### src/rtl/game_sel_mux.sv
// game_sel_mux: registered N-channel selector with drain-before-switch; GAME_SEL_HOLD_EN keeps out_data after the last delivery
module game_sel_mux #(
  parameter int WIDTH    = 5,
  parameter int CHANNELS = 4,
  parameter int SEL_W    = 2
) (
  input  logic                      clk,
  input  logic                      resetn,
  input  logic [CHANNELS*WIDTH-1:0] in_data,
  input  logic [CHANNELS-1:0]       in_valid,
  output logic [CHANNELS-1:0]       in_ready,
  input  logic [SEL_W-1:0]          sel_in,
  input  logic                      sel_load,
  output logic [WIDTH-1:0]          out_data,
  output logic                      out_valid,
  input  logic                      out_ready,
  output logic [SEL_W-1:0]          cur_sel,
  output logic                      busy,
  output logic                      sel_err
);
`ifdef GAME_SEL_HOLD_EN
  localparam bit HOLD = 1'b1;
`else
  localparam bit HOLD = 1'b0;
`endif
  typedef enum logic [1:0] {IDLE, PASS, DRAIN} state_t;
  state_t state, state_nx;
  logic [SEL_W-1:0] pending, pending_nx, cur_sel_nx, eff;
  logic [WIDTH-1:0] out_data_nx;
  logic out_valid_nx, sel_err_nx, take, give;
  assign in_ready = (state == PASS && (!out_valid || out_ready)) ? CHANNELS'(1) << cur_sel : '0;
  assign take = |(in_ready & in_valid);
  assign give = out_valid & out_ready;
  assign busy = state == DRAIN;
  assign eff = sel_load ? sel_in : pending;
  always_comb begin
    state_nx = state;
    cur_sel_nx = cur_sel;
    pending_nx = pending;
    sel_err_nx = 1'b0;
    out_valid_nx = take | (out_valid & !out_ready);
    out_data_nx = take ? in_data[cur_sel*WIDTH +: WIDTH] : (give && !HOLD) ? '0 : out_data;
    case (state)
      IDLE: if (sel_load) begin
        if (int'(sel_in) < CHANNELS) begin
          cur_sel_nx = sel_in;
          state_nx = PASS;
        end else sel_err_nx = 1'b1;
      end
      PASS: if (sel_load && sel_in != cur_sel) begin
        pending_nx = sel_in;
        state_nx = DRAIN;
      end
      DRAIN: begin
        pending_nx = eff;
        if (!out_valid || out_ready) begin
          if (int'(eff) < CHANNELS) begin
            cur_sel_nx = eff;
            state_nx = PASS;
          end else begin
            sel_err_nx = 1'b1;
            state_nx = IDLE;
          end
        end
      end
      default: state_nx = IDLE;
    endcase
  end
  always_ff @(posedge clk or negedge resetn) begin
    if (!resetn) begin
      state <= IDLE;
      cur_sel <= '0;
      pending <= '0;
      out_data <= '0;
      out_valid <= 1'b0;
      sel_err <= 1'b0;
    end else begin
      state <= state_nx;
      cur_sel <= cur_sel_nx;
      pending <= pending_nx;
      out_data <= out_data_nx;
      out_valid <= out_valid_nx;
      sel_err <= sel_err_nx;
    end
  end
endmodule

### config.mk
export PLATFORM = asap7
export DESIGN_NAME = game_sel_mux
export DESIGN_NICKNAME = d
export VERILOG_FILES = /design/src/rtl/game_sel_mux.sv
export SDC_FILE = /design/constraint.sdc
export NUM_CORES = 1
export LEC_CHECK = 0
export BUFFER_PORTS_ARGS = -buffer_cell BUFx4_ASAP7_75t_R
export CAP_MARGIN = 20
export CORE_MARGIN = 1
export CORE_UTILIZATION = 25
export CORNER = BC
export DETAILED_ROUTE_END_ITERATION = 7
export PLACE_DENSITY_LB_ADDON = 0.3
export SYNTH_ARGS = -nofsm -noshare
export SYNTH_HDL_FRONTEND = slang
export SYNTH_SLANG_ARGS = --single-unit
### constraint.sdc
# times in ps, capacitances in fF
create_clock -name clk -period 330 [get_ports clk]
set_input_delay 33 -clock clk [delete_from_list [all_inputs] [get_ports clk]]
set_output_delay 33 -clock clk [all_outputs]
set_load 5 [all_outputs]
==> summary.txt, run 1 <==
Status
  – Status: finished clean

Die
  – Die W: 9.69 um
  – Io pins: 44
  – Core area: 57.6 um2
  – Starting Density: 25.7%
  – Row Count: 28
  – Die area: 93.8 um2
  – Die H: 9.69 um

STA
  – Final Critical Period: 234 ps
  – FMAX: 4280 MHz
  – Slew Limit Fails: 0
  – Clk_skew: 1.95 ps
  – Final setup viols: 0
  – Worst-Margin Slew: 84.1 ps
  – Slew margin rel.: 73.7%
  – Final period utilization: 70.8%
  – Final Hold Viols: 0
  – RSZ-0062 raised after global routing: false
  – Setup_tns: 0 ps

Critical path
  – CP arrival: 201 ps
  – Crit. End Element: output pin
  – Worst setup path class: flip-flop to output pin
  – Max FO, Critical Path: 9
  – CP Data Required Time: 297 ps
  – Crit path launch type: flip-flop
  – Flop-to-flop setup slack: 137 ps

Detailed routing
  – WL M2: 141 um
  – Post-route ant nets: 0
  – Vias per cell: 5.53
  – Vias: 1277
  – DRT Pass-1 Iters: 2
  – Routed wl M3: 148 um
  – DR iter-0 viols: 25
  – M4 wire length: 44 um
  – Drt total wl: 349 um
  – Drt wl/cell: 1.51 um
  – DR DRC count: 0

Synth
  – Area share of fa/ha/maj cells after synthesis: 0%
  – Main synth FF type: DFFASRHQNx1
  – Compound-Gate Fraction of Synth Area: 28.9%
  – Number of library cell types mapped by synthesis: 28
  – Mean Syn Cell Area: 0.118 um2
  – Commonest cells post-synth: INVx1, OA211x2, DFFASRHQNx1, NAND2x1, AO21x1
  – Number of synthesized register bits: 12
  – Synthesized area: 14.8 um2
  – Synth top area cells: DFFASRHQNx1, OA211x2, INVx1
  – Largest family of logic cells by synthesized area: compound AO/OA/AOI/OAI gates
  – Xor/xnor share of the synthesized area: 2.17%
  – Cell accounting for the most synthesized area: DFFASRHQNx1
  – Simple logic cell fraction of the synthesized area: 22.7%
  – Post-synthesis async set-or-reset flop share: 100%
  – Yosys Warn Count: 1
  – Seq/Total Area, Yosys: 30.8%
  – Number of cells produced by synthesis: 125
  – Most frequent cell after synthesis: INVx1
  – Area share of the largest cell type after synthesis: 30.8%

Global route
  – First-pass GRT wire length: 567 um
  – Vias in the first global route: 1226
  – Gr ovfl total: 0
  – Largest net degree at the start of global routing: 26
  – GRT Util Overall: 4.88%

Final layout
  – P&R area growth vs syn: 39.5%
  – Final core occ: 35.8%
  – Nets: 207
  – Share of layout cells above drive strength 1: 40.6%
  – N_diodes: 0

Clocking
  – Setup Buffers After CTS: 0
  – Post-cts resize count: 0
  – CTS sink cnt: 12
  – Root Driver: BUFx2
  – Hold Buf Count CTS: 0
  – Worst-skew pair later-pin latency: 30 ps
  – Htree depth: 1
  – TritonCTS clock tree: built
  – Max Buffers Root-to-Sink: 2
  – Clock transition at path regs: 16 ps
  – Clock buffer count from CTS: 3

Power and ir drop
  – Share of power burned in registers: 25.4%
  – Sw Pwr: 224 uW
  – Pwr Density: 23600 mW/mm2
  – Clk pwr share: 6.1%
  – Switch share: 46.1%
  – Comb pwr share: 68.5%
  – Pint: 262 uW
  – Peak supply drop: 2.85 mV
  – Leakage dissipation: 10.5 nW

Placement
  – Detailed Place HPWL: 287 um
  – Final Wtd Congestion: 0.531
  – Buffers on Ports: 42

Hold path
  – Hold WC Path Type: primary input to asynchronous set/reset pin

Run
  – Maxcap violations: 0
==> registers in the layout, summed over array words and instances (netlist names) <==
signal / flops
state: 2
cur_sel: 2
out_data: 5
pending: 2
out_valid: 1
==> cell usage in the layout, fill, tap and decap left out, types with 3 or more instances in the layout <==
master       Yosys  layout
BUFx4            0      42
INVx1           27      27
OA211x2         15      15
NAND2x1         12      12
DFFASRHQNx1     12      12
TIEHIx1          1      12
AO21x1          10      10
AND3x1           7       7
OR5x1            5       5
OAI21x1          5       5
AOI21x1          3       3
BUFx2            2       3
==> stage by stage <==
| step | std cells | hold slack [ps] | total power [mW] | instance area (um2) | setup WS, ps |
|---|---|---|---|---|---|
| 2_1_floorplan | 136 | 16.1 | 0.402 | 15.3 | 154 |
| 3_3_place_gp | 228 | 42.1 | 0.459 | 20.4 | 133 |
| 3_5_place_dp | 228 | 42.1 | 0.459 | 20.4 | 132 |
| 4_1_cts | 231 | 1.81 | 0.488 | 20.6 | 96.8 |
| 5_1_grt | 231 | 1.18 | 0.506 | 20.6 | 89.5 |
| 6_report | 231 | 1.85 | 0.486 | 20.6 | 96.4 |
==> kinds of logic (layout without fill, tap and decap cells) <==
kind of cell | count (synthesis) | count (layout)
other | 2 | 13
AO/OA/AOI/OAI | 39 | 39
XOR/XNOR | 2 | 2
AND/OR/NAND/NOR | 34 | 34
buffers and inverters | 36 | 75
flip-flops | 12 | 12
==> final timing paths <==
check | start | end | depth (start not counted)
worst max register to register | cur_sel[0]$_DFFE_PN0P_ | out_data[0]$_DFFE_PN0P_ | 4
max in group asynchronous | resetn | out_valid$_DFF_PN0_ | 1
worst min register to register | out_data[4]$_DFFE_PN0P_ | out_data[4]$_DFFE_PN0P_ | 2
worst min-delay path | resetn | out_data[2]$_DFFE_PN0P_ | 1
min in group clk | out_ready | out_data[0]$_DFFE_PN0P_ | 3
worst max-delay path | state[0]$_DFFE_PN0P_ | in_ready[2] | 5
==> layout make-up <==
type	count	area [um2]
flip-flops and latches	12	4.55
fillers	299	37.0
well taps	56	1.63
clock buffers	3	0.219
multi-input cells	75	7.95
tie cells	13	0.569
repair buffers	43	4.37
inverters	29	1.31
==> power groups by stage <==
stage / Clock (mW) / Sequential (mW) / Combinational [mW]
detailed placement: 0 / 0.125 / 0.334
CTS: 0.0301 / 0.124 / 0.335
floorplan: 0 / 0.111 / 0.291
finish: 0.0296 / 0.123 / 0.333
global route: 0.0320 / 0.127 / 0.347
global placement: 0 / 0.125 / 0.334
==> critical path: stages, from the launching register on <==
cell and delay, ps:
DFFASRHQNx1 62, INVx1 24, AND2x2 23, OA21x2 21, AND3x1 19, BUFx4 22
==> metal layers <==
layer | track usage (%) | vias up | share of wire, %
M1 | - | 513 | -
M2 | 10.5 | 665 | 40
M3 | 8.37 | 83 | 42
M4 | 3.06 | 16 | 13
M5 | 2.25 | 0 | 4.0
M6 | 0 | 0 | 0
M7 | 0 | - | 0
Power figures use the tool's default switching activity.
==> run 2: changes to the inputs <==
- clock period: 330 -> 230 ps (I/O delays scaled with it)
==> run 2 against run 1 <==
- register-to-register slack worse by 98 ps
- setup slack worse by 68 ps
- first-iteration DRC count shrank 52%
- die area unchanged
- design area up 1.6%
- total power increased by 49%
- clock-buffer cell count increased by 1
- critical path depth stayed put
- non-clock buffer count increased by 2
- via count grew 0.63%
- clock power grew 120%
- critical endpoint is now in_ready[1]
- largest power group unchanged
==> summary.txt, run 2 (same netlist as run 1, synthesis figures left out) <==
Status
  – Status: finished clean

Placement
  – Detailed Place HPWL: 292 um
  – Cells after DPL: 229
  – Placement Cell Area: 20.5 um2
  – Setup Slack @ Placement: 44.1 ps
  – Buffers on Ports: 42
  – Final Wtd Congestion: 0.519

Hold path
  – Hold WC Path Type: primary input to asynchronous set/reset pin

Final layout
  – Fill count: 294
  – Most common cell after layout, fill and taps aside: BUFx4
  – Share of layout cells above drive strength 1: 41.6%
  – Design Area, Final: 20.9 um2
  – N_diodes: 0
  – Final core occ: 36.4%
  – Most flops, register: out_data
  – P&R area growth vs syn: 41.8%
  – Largest register FFs: 5
  – Final std cells w/o fill: 234
  – Commonest cells after routing, fill and taps aside: BUFx4, INVx1, OA211x2
  – Nets: 209

Clocking
  – Worst-skew pair later-pin latency: 31 ps
  – Setup Buffers After CTS: 0
  – Root Driver: BUFx2
  – Clock transition at path regs: 19 ps
  – Post-cts resize count: 0
  – Max Buffers Root-to-Sink: 2
  – TritonCTS clock tree: built
  – Htree depth: 1
  – CTS sink cnt: 12
  – Clock buffer count from CTS: 3

Power and ir drop
  – Pwr Total: 725 uW
  – Pwr Density: 34600 mW/mm2
  – Leakage dissipation: 10.7 nW
  – Peak supply drop: 4.64 mV

Critical path
  – Max FO, Critical Path: 5
  – CP arrival: 179 ps
  – Reg2Reg Launch Point: cur_sel[0]$_DFFE_PN0P_
  – Crit path launch type: flip-flop
  – Crit. End Element: output pin
  – Flop-to-flop setup slack: 39 ps
  – Worst setup path class: flip-flop to output pin
  – R2R depth: 4
  – CP Data Required Time: 207 ps
  – Worst flop-to-flop path endpoint: out_data[0]$_DFFE_PN0P_

Detailed routing
  – DR iter-0 viols: 12
  – Post-route ant nets: 0
  – M4 wire length: 43 um
  – WL M2: 144 um
  – Vias per cell: 5.49
  – Drt wl/cell: 1.51 um
  – DRT Pass-1 Iters: 2
  – Routed wl M3: 149 um
  – DR DRC count: 0
  – Vias: 1285
  – Drt total wl: 353 um

STA
  – Slew margin rel.: 74.9%
  – RSZ-0062 raised after global routing: false
  – Worst-Margin Slew: 80.4 ps
  – Final period utilization: 87.7%
  – Final Critical Period: 202 ps
  – Slew Limit Fails: 0
  – Final setup viols: 0
  – Hold slack: 1.23 ps
  – FMAX: 4960 MHz
  – Final WS setup: 28.3 ps
  – Setup_tns: 0 ps
  – Clk_skew: 2.95 ps
  – Final Hold Viols: 0

Run
  – Maxcap violations: 0

Die
  – Die H: 9.69 um
  – Starting Density: 25.7%
  – Die W: 9.69 um
  – Die area: 93.8 um2
  – Io pins: 44
  – Core area: 57.6 um2
  – Row Count: 28

Global route
  – First-pass GRT wire length: 575 um
  – Largest net degree at the start of global routing: 27
  – Vias in the first global route: 1164
  – GRT Util Overall: 5.00%
  – Gr ovfl total: 0
-- run 2: cell count changes in the layout (fill, tap and decap cells not counted), sizes merged --
cell | before | now
BUF | 46 | 49
-- run 2: worst max-delay path, stage by stage, from the launching register on --
cell,delay [ps]
DFFASRHQNx1,45
INVx1,18
AND2x2,22
OA21x2,21
AND3x1,19
BUFx4,22
-- run 2: how the worst max path moves through the flow --
stage	slack (ps)	start	endpoint	cells past startpoint
final	28	state[0]$_DFFE_PN0P_	in_ready[1]	5
after global routing	21	cur_sel[0]$_DFFE_PN0P_	in_ready[3]	3
after CTS	28	state[0]$_DFFE_PN0P_	in_ready[1]	5
after detailed placement	44	cur_sel[0]$_DFFE_PN0P_	out_data[0]$_DFFE_PN0P_	4
after global placement	46	cur_sel[0]$_DFFE_PN0P_	out_data[4]$_DFFE_PN0P_	4
after floorplan	64	cur_sel[0]$_DFFE_PN0P_	out_data[0]$_DFFE_PN0P_	4
-- run 2: where the power goes --
part | internal, mW | total (mW) | switching [mW] | leakage [nW]
Clock | 0.0370 | 0.0655 | 0.0285 | 0.283
Combinational | 0.233 | 0.491 | 0.258 | 9.08
Sequential | 0.129 | 0.168 | 0.0393 | 1.37
-- run 2: cell type report --
class,instances,area (um2),area share (%)
clock buffers,4,0.394,1.88
flip-flops and latches,12,4.55,21.7
tie cells,13,0.569,2.72
well taps,56,1.63,7.80
repair buffers,45,4.53,21.7
multi-input cells,75,7.95,38.0
inverters,29,1.31,6.27
-- run 2: metal layers --
layer / GRT usage, % / up-vias / part of all wire (%)
M4: 2.88 / 14 / 12
M2: 11.3 / 684 / 41
M7: 0 / - / 0
M1: - / 518 / -
M3: 8.37 / 69 / 42
M5: 2.16 / 0 / 4.2
M6: 0 / 0 / 0
-- run 2: repair_timing --
item | in CTS | in global routing
hold buffers | 1 | 0
hold endpoints to repair | 12 | 0
setup endpoints to repair | 0 | 0
==> run 3: changes to the inputs <==
- ABC_AREA: default -> 1
- GPL_TIMING_DRIVEN: default -> 0
==> run 3 against run 2 <==
- clock-buffer cell count stayed put
- synthesized cell count down 18%
- critical path depth unchanged
- critical path type unchanged
- largest cell class unchanged
- largest power group unchanged
==> summary.txt, run 3 <==
Synth
  – Synth top area cells: DFFASRHQNx1, OAI21x1, AND2x2
  – Main synth FF type: DFFASRHQNx1
  – Post-synthesis async set-or-reset flop share: 100%
  – Seq/Total Area, Yosys: 33.0%
  – Cell accounting for the most synthesized area: DFFASRHQNx1
  – Number of cells produced by synthesis: 103
  – Compound-Gate Fraction of Synth Area: 23.0%
  – Number of synthesized register bits: 12
  – Xor/xnor share of the synthesized area: 2.33%
  – Largest family of logic cells by synthesized area: simple AND/OR/NAND/NOR gates
  – Most frequent cell after synthesis: OAI21x1
  – Number of library cell types mapped by synthesis: 22
  – Area share of the largest cell type after synthesis: 33.0%
  – Mean Syn Cell Area: 0.134 um2
  – Commonest cells post-synth: OAI21x1, DFFASRHQNx1, AND2x2, INVx1, NAND2x1
  – Simple logic cell fraction of the synthesized area: 33.4%
  – Yosys Warn Count: 1
  – Synthesized area: 13.8 um2
  – Area share of fa/ha/maj cells after synthesis: 0%

Clocking
  – Worst-skew pair later-pin latency: 30 ps
  – Clock transition at path regs: 17 ps
  – CTS sink cnt: 12
  – Htree depth: 1
  – TritonCTS clock tree: built
  – Setup Buffers After CTS: 0
  – Clock buffer count from CTS: 3
  – Max Buffers Root-to-Sink: 2
  – Root Driver: BUFx2
  – Post-cts resize count: 0

Global route
  – Grt M4 use: 2.79%
  – GRT Util Overall: 4.53%
  – Vias in the first global route: 1130
  – Largest net degree at the start of global routing: 13
  – M2 usage: 9.55%
  – Gr busiest metal: M2
  – First-pass GRT wire length: 511 um
  – Grt M3 use: 8.38%
  – Gr ovfl total: 0

STA
  – RSZ-0062 raised after global routing: false
  – Worst-Margin Slew: 42.1 ps
  – Final Critical Period: 190 ps
  – Setup_tns: 0 ps
  – Hold slack: 1.96 ps
  – Slew Limit Fails: 0
  – FMAX: 5260 MHz
  – Final period utilization: 82.7%
  – Final WS setup: 39.8 ps
  – Slew margin rel.: 86.8%
  – Final setup viols: 0
  – Final Hold Viols: 0
  – Clk_skew: 1.62 ps

Status
  – Status: finished clean

Critical path
  – Crit. End Element: output pin
  – Critical-path top delay cell: DFFASRHQNx1
  – Worst setup path class: flip-flop to output pin
  – R2R depth: 7
  – Reg2Reg Launch Point: cur_sel[0]$_DFFE_PN0P_
  – Worst path buffer plus inverter count: 2
  – Largest stage delay, worst path: 49 ps
  – Max FO, Critical Path: 8
  – CP top delay family: simple AND/OR/NAND/NOR gates
  – Worst path cell trace: INVx3 > NAND2x2 > NOR2x2 > AND2x2 > BUFx4
  – CP arrival: 167 ps
  – CP Data Required Time: 207 ps
  – Worst flop-to-flop path endpoint: out_data[4]$_DFFE_PN0P_
  – Flop-to-flop setup slack: 43 ps
  – Crit path launch type: flip-flop

Final layout
  – Nets: 192
  – Fill count: 249
  – Commonest cells after routing, fill and taps aside: BUFx4, OAI21x1, DFFASRHQNx1, TIEHIx1
  – Largest register FFs: 5
  – N_diodes: 0
  – Share of layout cells above drive strength 1: 49.7%
  – Most common cell after layout, fill and taps aside: BUFx4
  – Most flops, register: out_data
  – P&R area growth vs syn: 49.4%
  – Final std cells w/o fill: 215

Power and ir drop
  – Peak supply drop: 5.16 mV
  – Share of power burned in registers: 21.7%
  – Sw Pwr: 333 uW
  – Pint: 378 uW
  – Leakage dissipation: 11.5 nW
  – Switch share: 46.8%
  – Pwr Density: 34500 mW/mm2
  – Clk pwr share: 9.0%
  – Comb pwr share: 69.3%

Detailed routing
  – DRT Pass-1 Iters: 3
  – Post-route ant nets: 0
  – Vias: 1062
  – Vias per cell: 4.94
  – DR iter-0 viols: 9
  – Drt total wl: 304 um
  – Drt wl/cell: 1.41 um
  – DR DRC count: 0

Die
  – Row Count: 27
  – Die W: 9.42 um
  – Io pins: 44
  – Starting Density: 25.7%
  – Core area: 53.5 um2
  – Die H: 9.42 um
  – Die area: 88.8 um2

Placement
  – Final Wtd Congestion: 0.495
  – Cells after DPL: 210
  – Buffers on Ports: 42
  – Setup Slack @ Placement: 46.9 ps
  – Detailed Place HPWL: 266 um

Hold path
  – Hold WC Path Type: primary input to asynchronous set/reset pin

Run
  – Maxcap violations: 0
-- run 3: area by class of cell --
cell class	count	area (um2)	area share [%]
Buffer	3	0.365	1.77
Multi-Input combinational cell	73	8.09	39.3
Tap cell	54	1.57	7.65
Timing Repair Buffer	43	4.36	21.2
Tie cell	13	0.569	2.76
Clock buffer	4	0.394	1.91
Inverter	13	0.685	3.33
Sequential cell	12	4.55	22.1
-- run 3: layer usage --
metal / part of all wire [%] / wire length (um)
M7: 0 / 0
M6: 0 / 0
M5: 3.9 / 12
M4: 11 / 34
M3: 46 / 139
M2: 38 / 117
-- run 3: timing repair --
action,CTS,global route
hold endpoints to repair,12,0
hold buffers,1,0
endpoints found under the setup margin,0,0
-- run 3: kinds of logic (layout without fill, tap and decap cells) --
kind of cell / count (synthesis) / after routing
compound gates: 28 / 28
xor+xnor: 2 / 2
buf+inv: 16 / 63
flops: 12 / 12
other cells: 2 / 13
simple gates: 43 / 43
-- run 3: worst max-delay path by stage --
stage / from / endpoint / slack (ps) / cells past startpoint
detailed placement: cur_sel[0]$_DFFE_PN0P_ / out_data[4]$_DFFE_PN0P_ / 47 / 7
finish: state[0]$_DFFE_PN0P_ / in_ready[1] / 40 / 5
global route: state[1]$_DFFE_PN0P_ / in_ready[2] / 34 / 4
global placement: cur_sel[0]$_DFFE_PN0P_ / out_data[0]$_DFFE_PN0P_ / 48 / 7
CTS: state[1]$_DFFE_PN0P_ / in_ready[2] / 40 / 4
floorplan: state[0]$_DFFE_PN0P_ / out_data[0]$_DFFE_PN0P_ / 59 / 8
-- run 3: power by group through the flow --
stage / Sequential, mW / Clock, mW / Combinational (mW)
after floorplan: 0.154 / 0 / 0.390
after global placement: 0.156 / 0 / 0.492
after detailed placement: 0.156 / 0 / 0.496
after CTS: 0.154 / 0.0644 / 0.497
after global routing: 0.156 / 0.0671 / 0.515
final: 0.154 / 0.0639 / 0.493
-- run 3: through the flow --
stage	area [um2]	total power, mW	utilization, %
6_report	20.6	0.711	38.5
5_1_grt	20.6	0.737	38.5
4_1_cts	20.6	0.716	38.5
3_5_place_dp	20.1	0.653	37.6
3_3_place_gp	20.1	0.648	37.6
2_1_floorplan	14.3	0.544	-
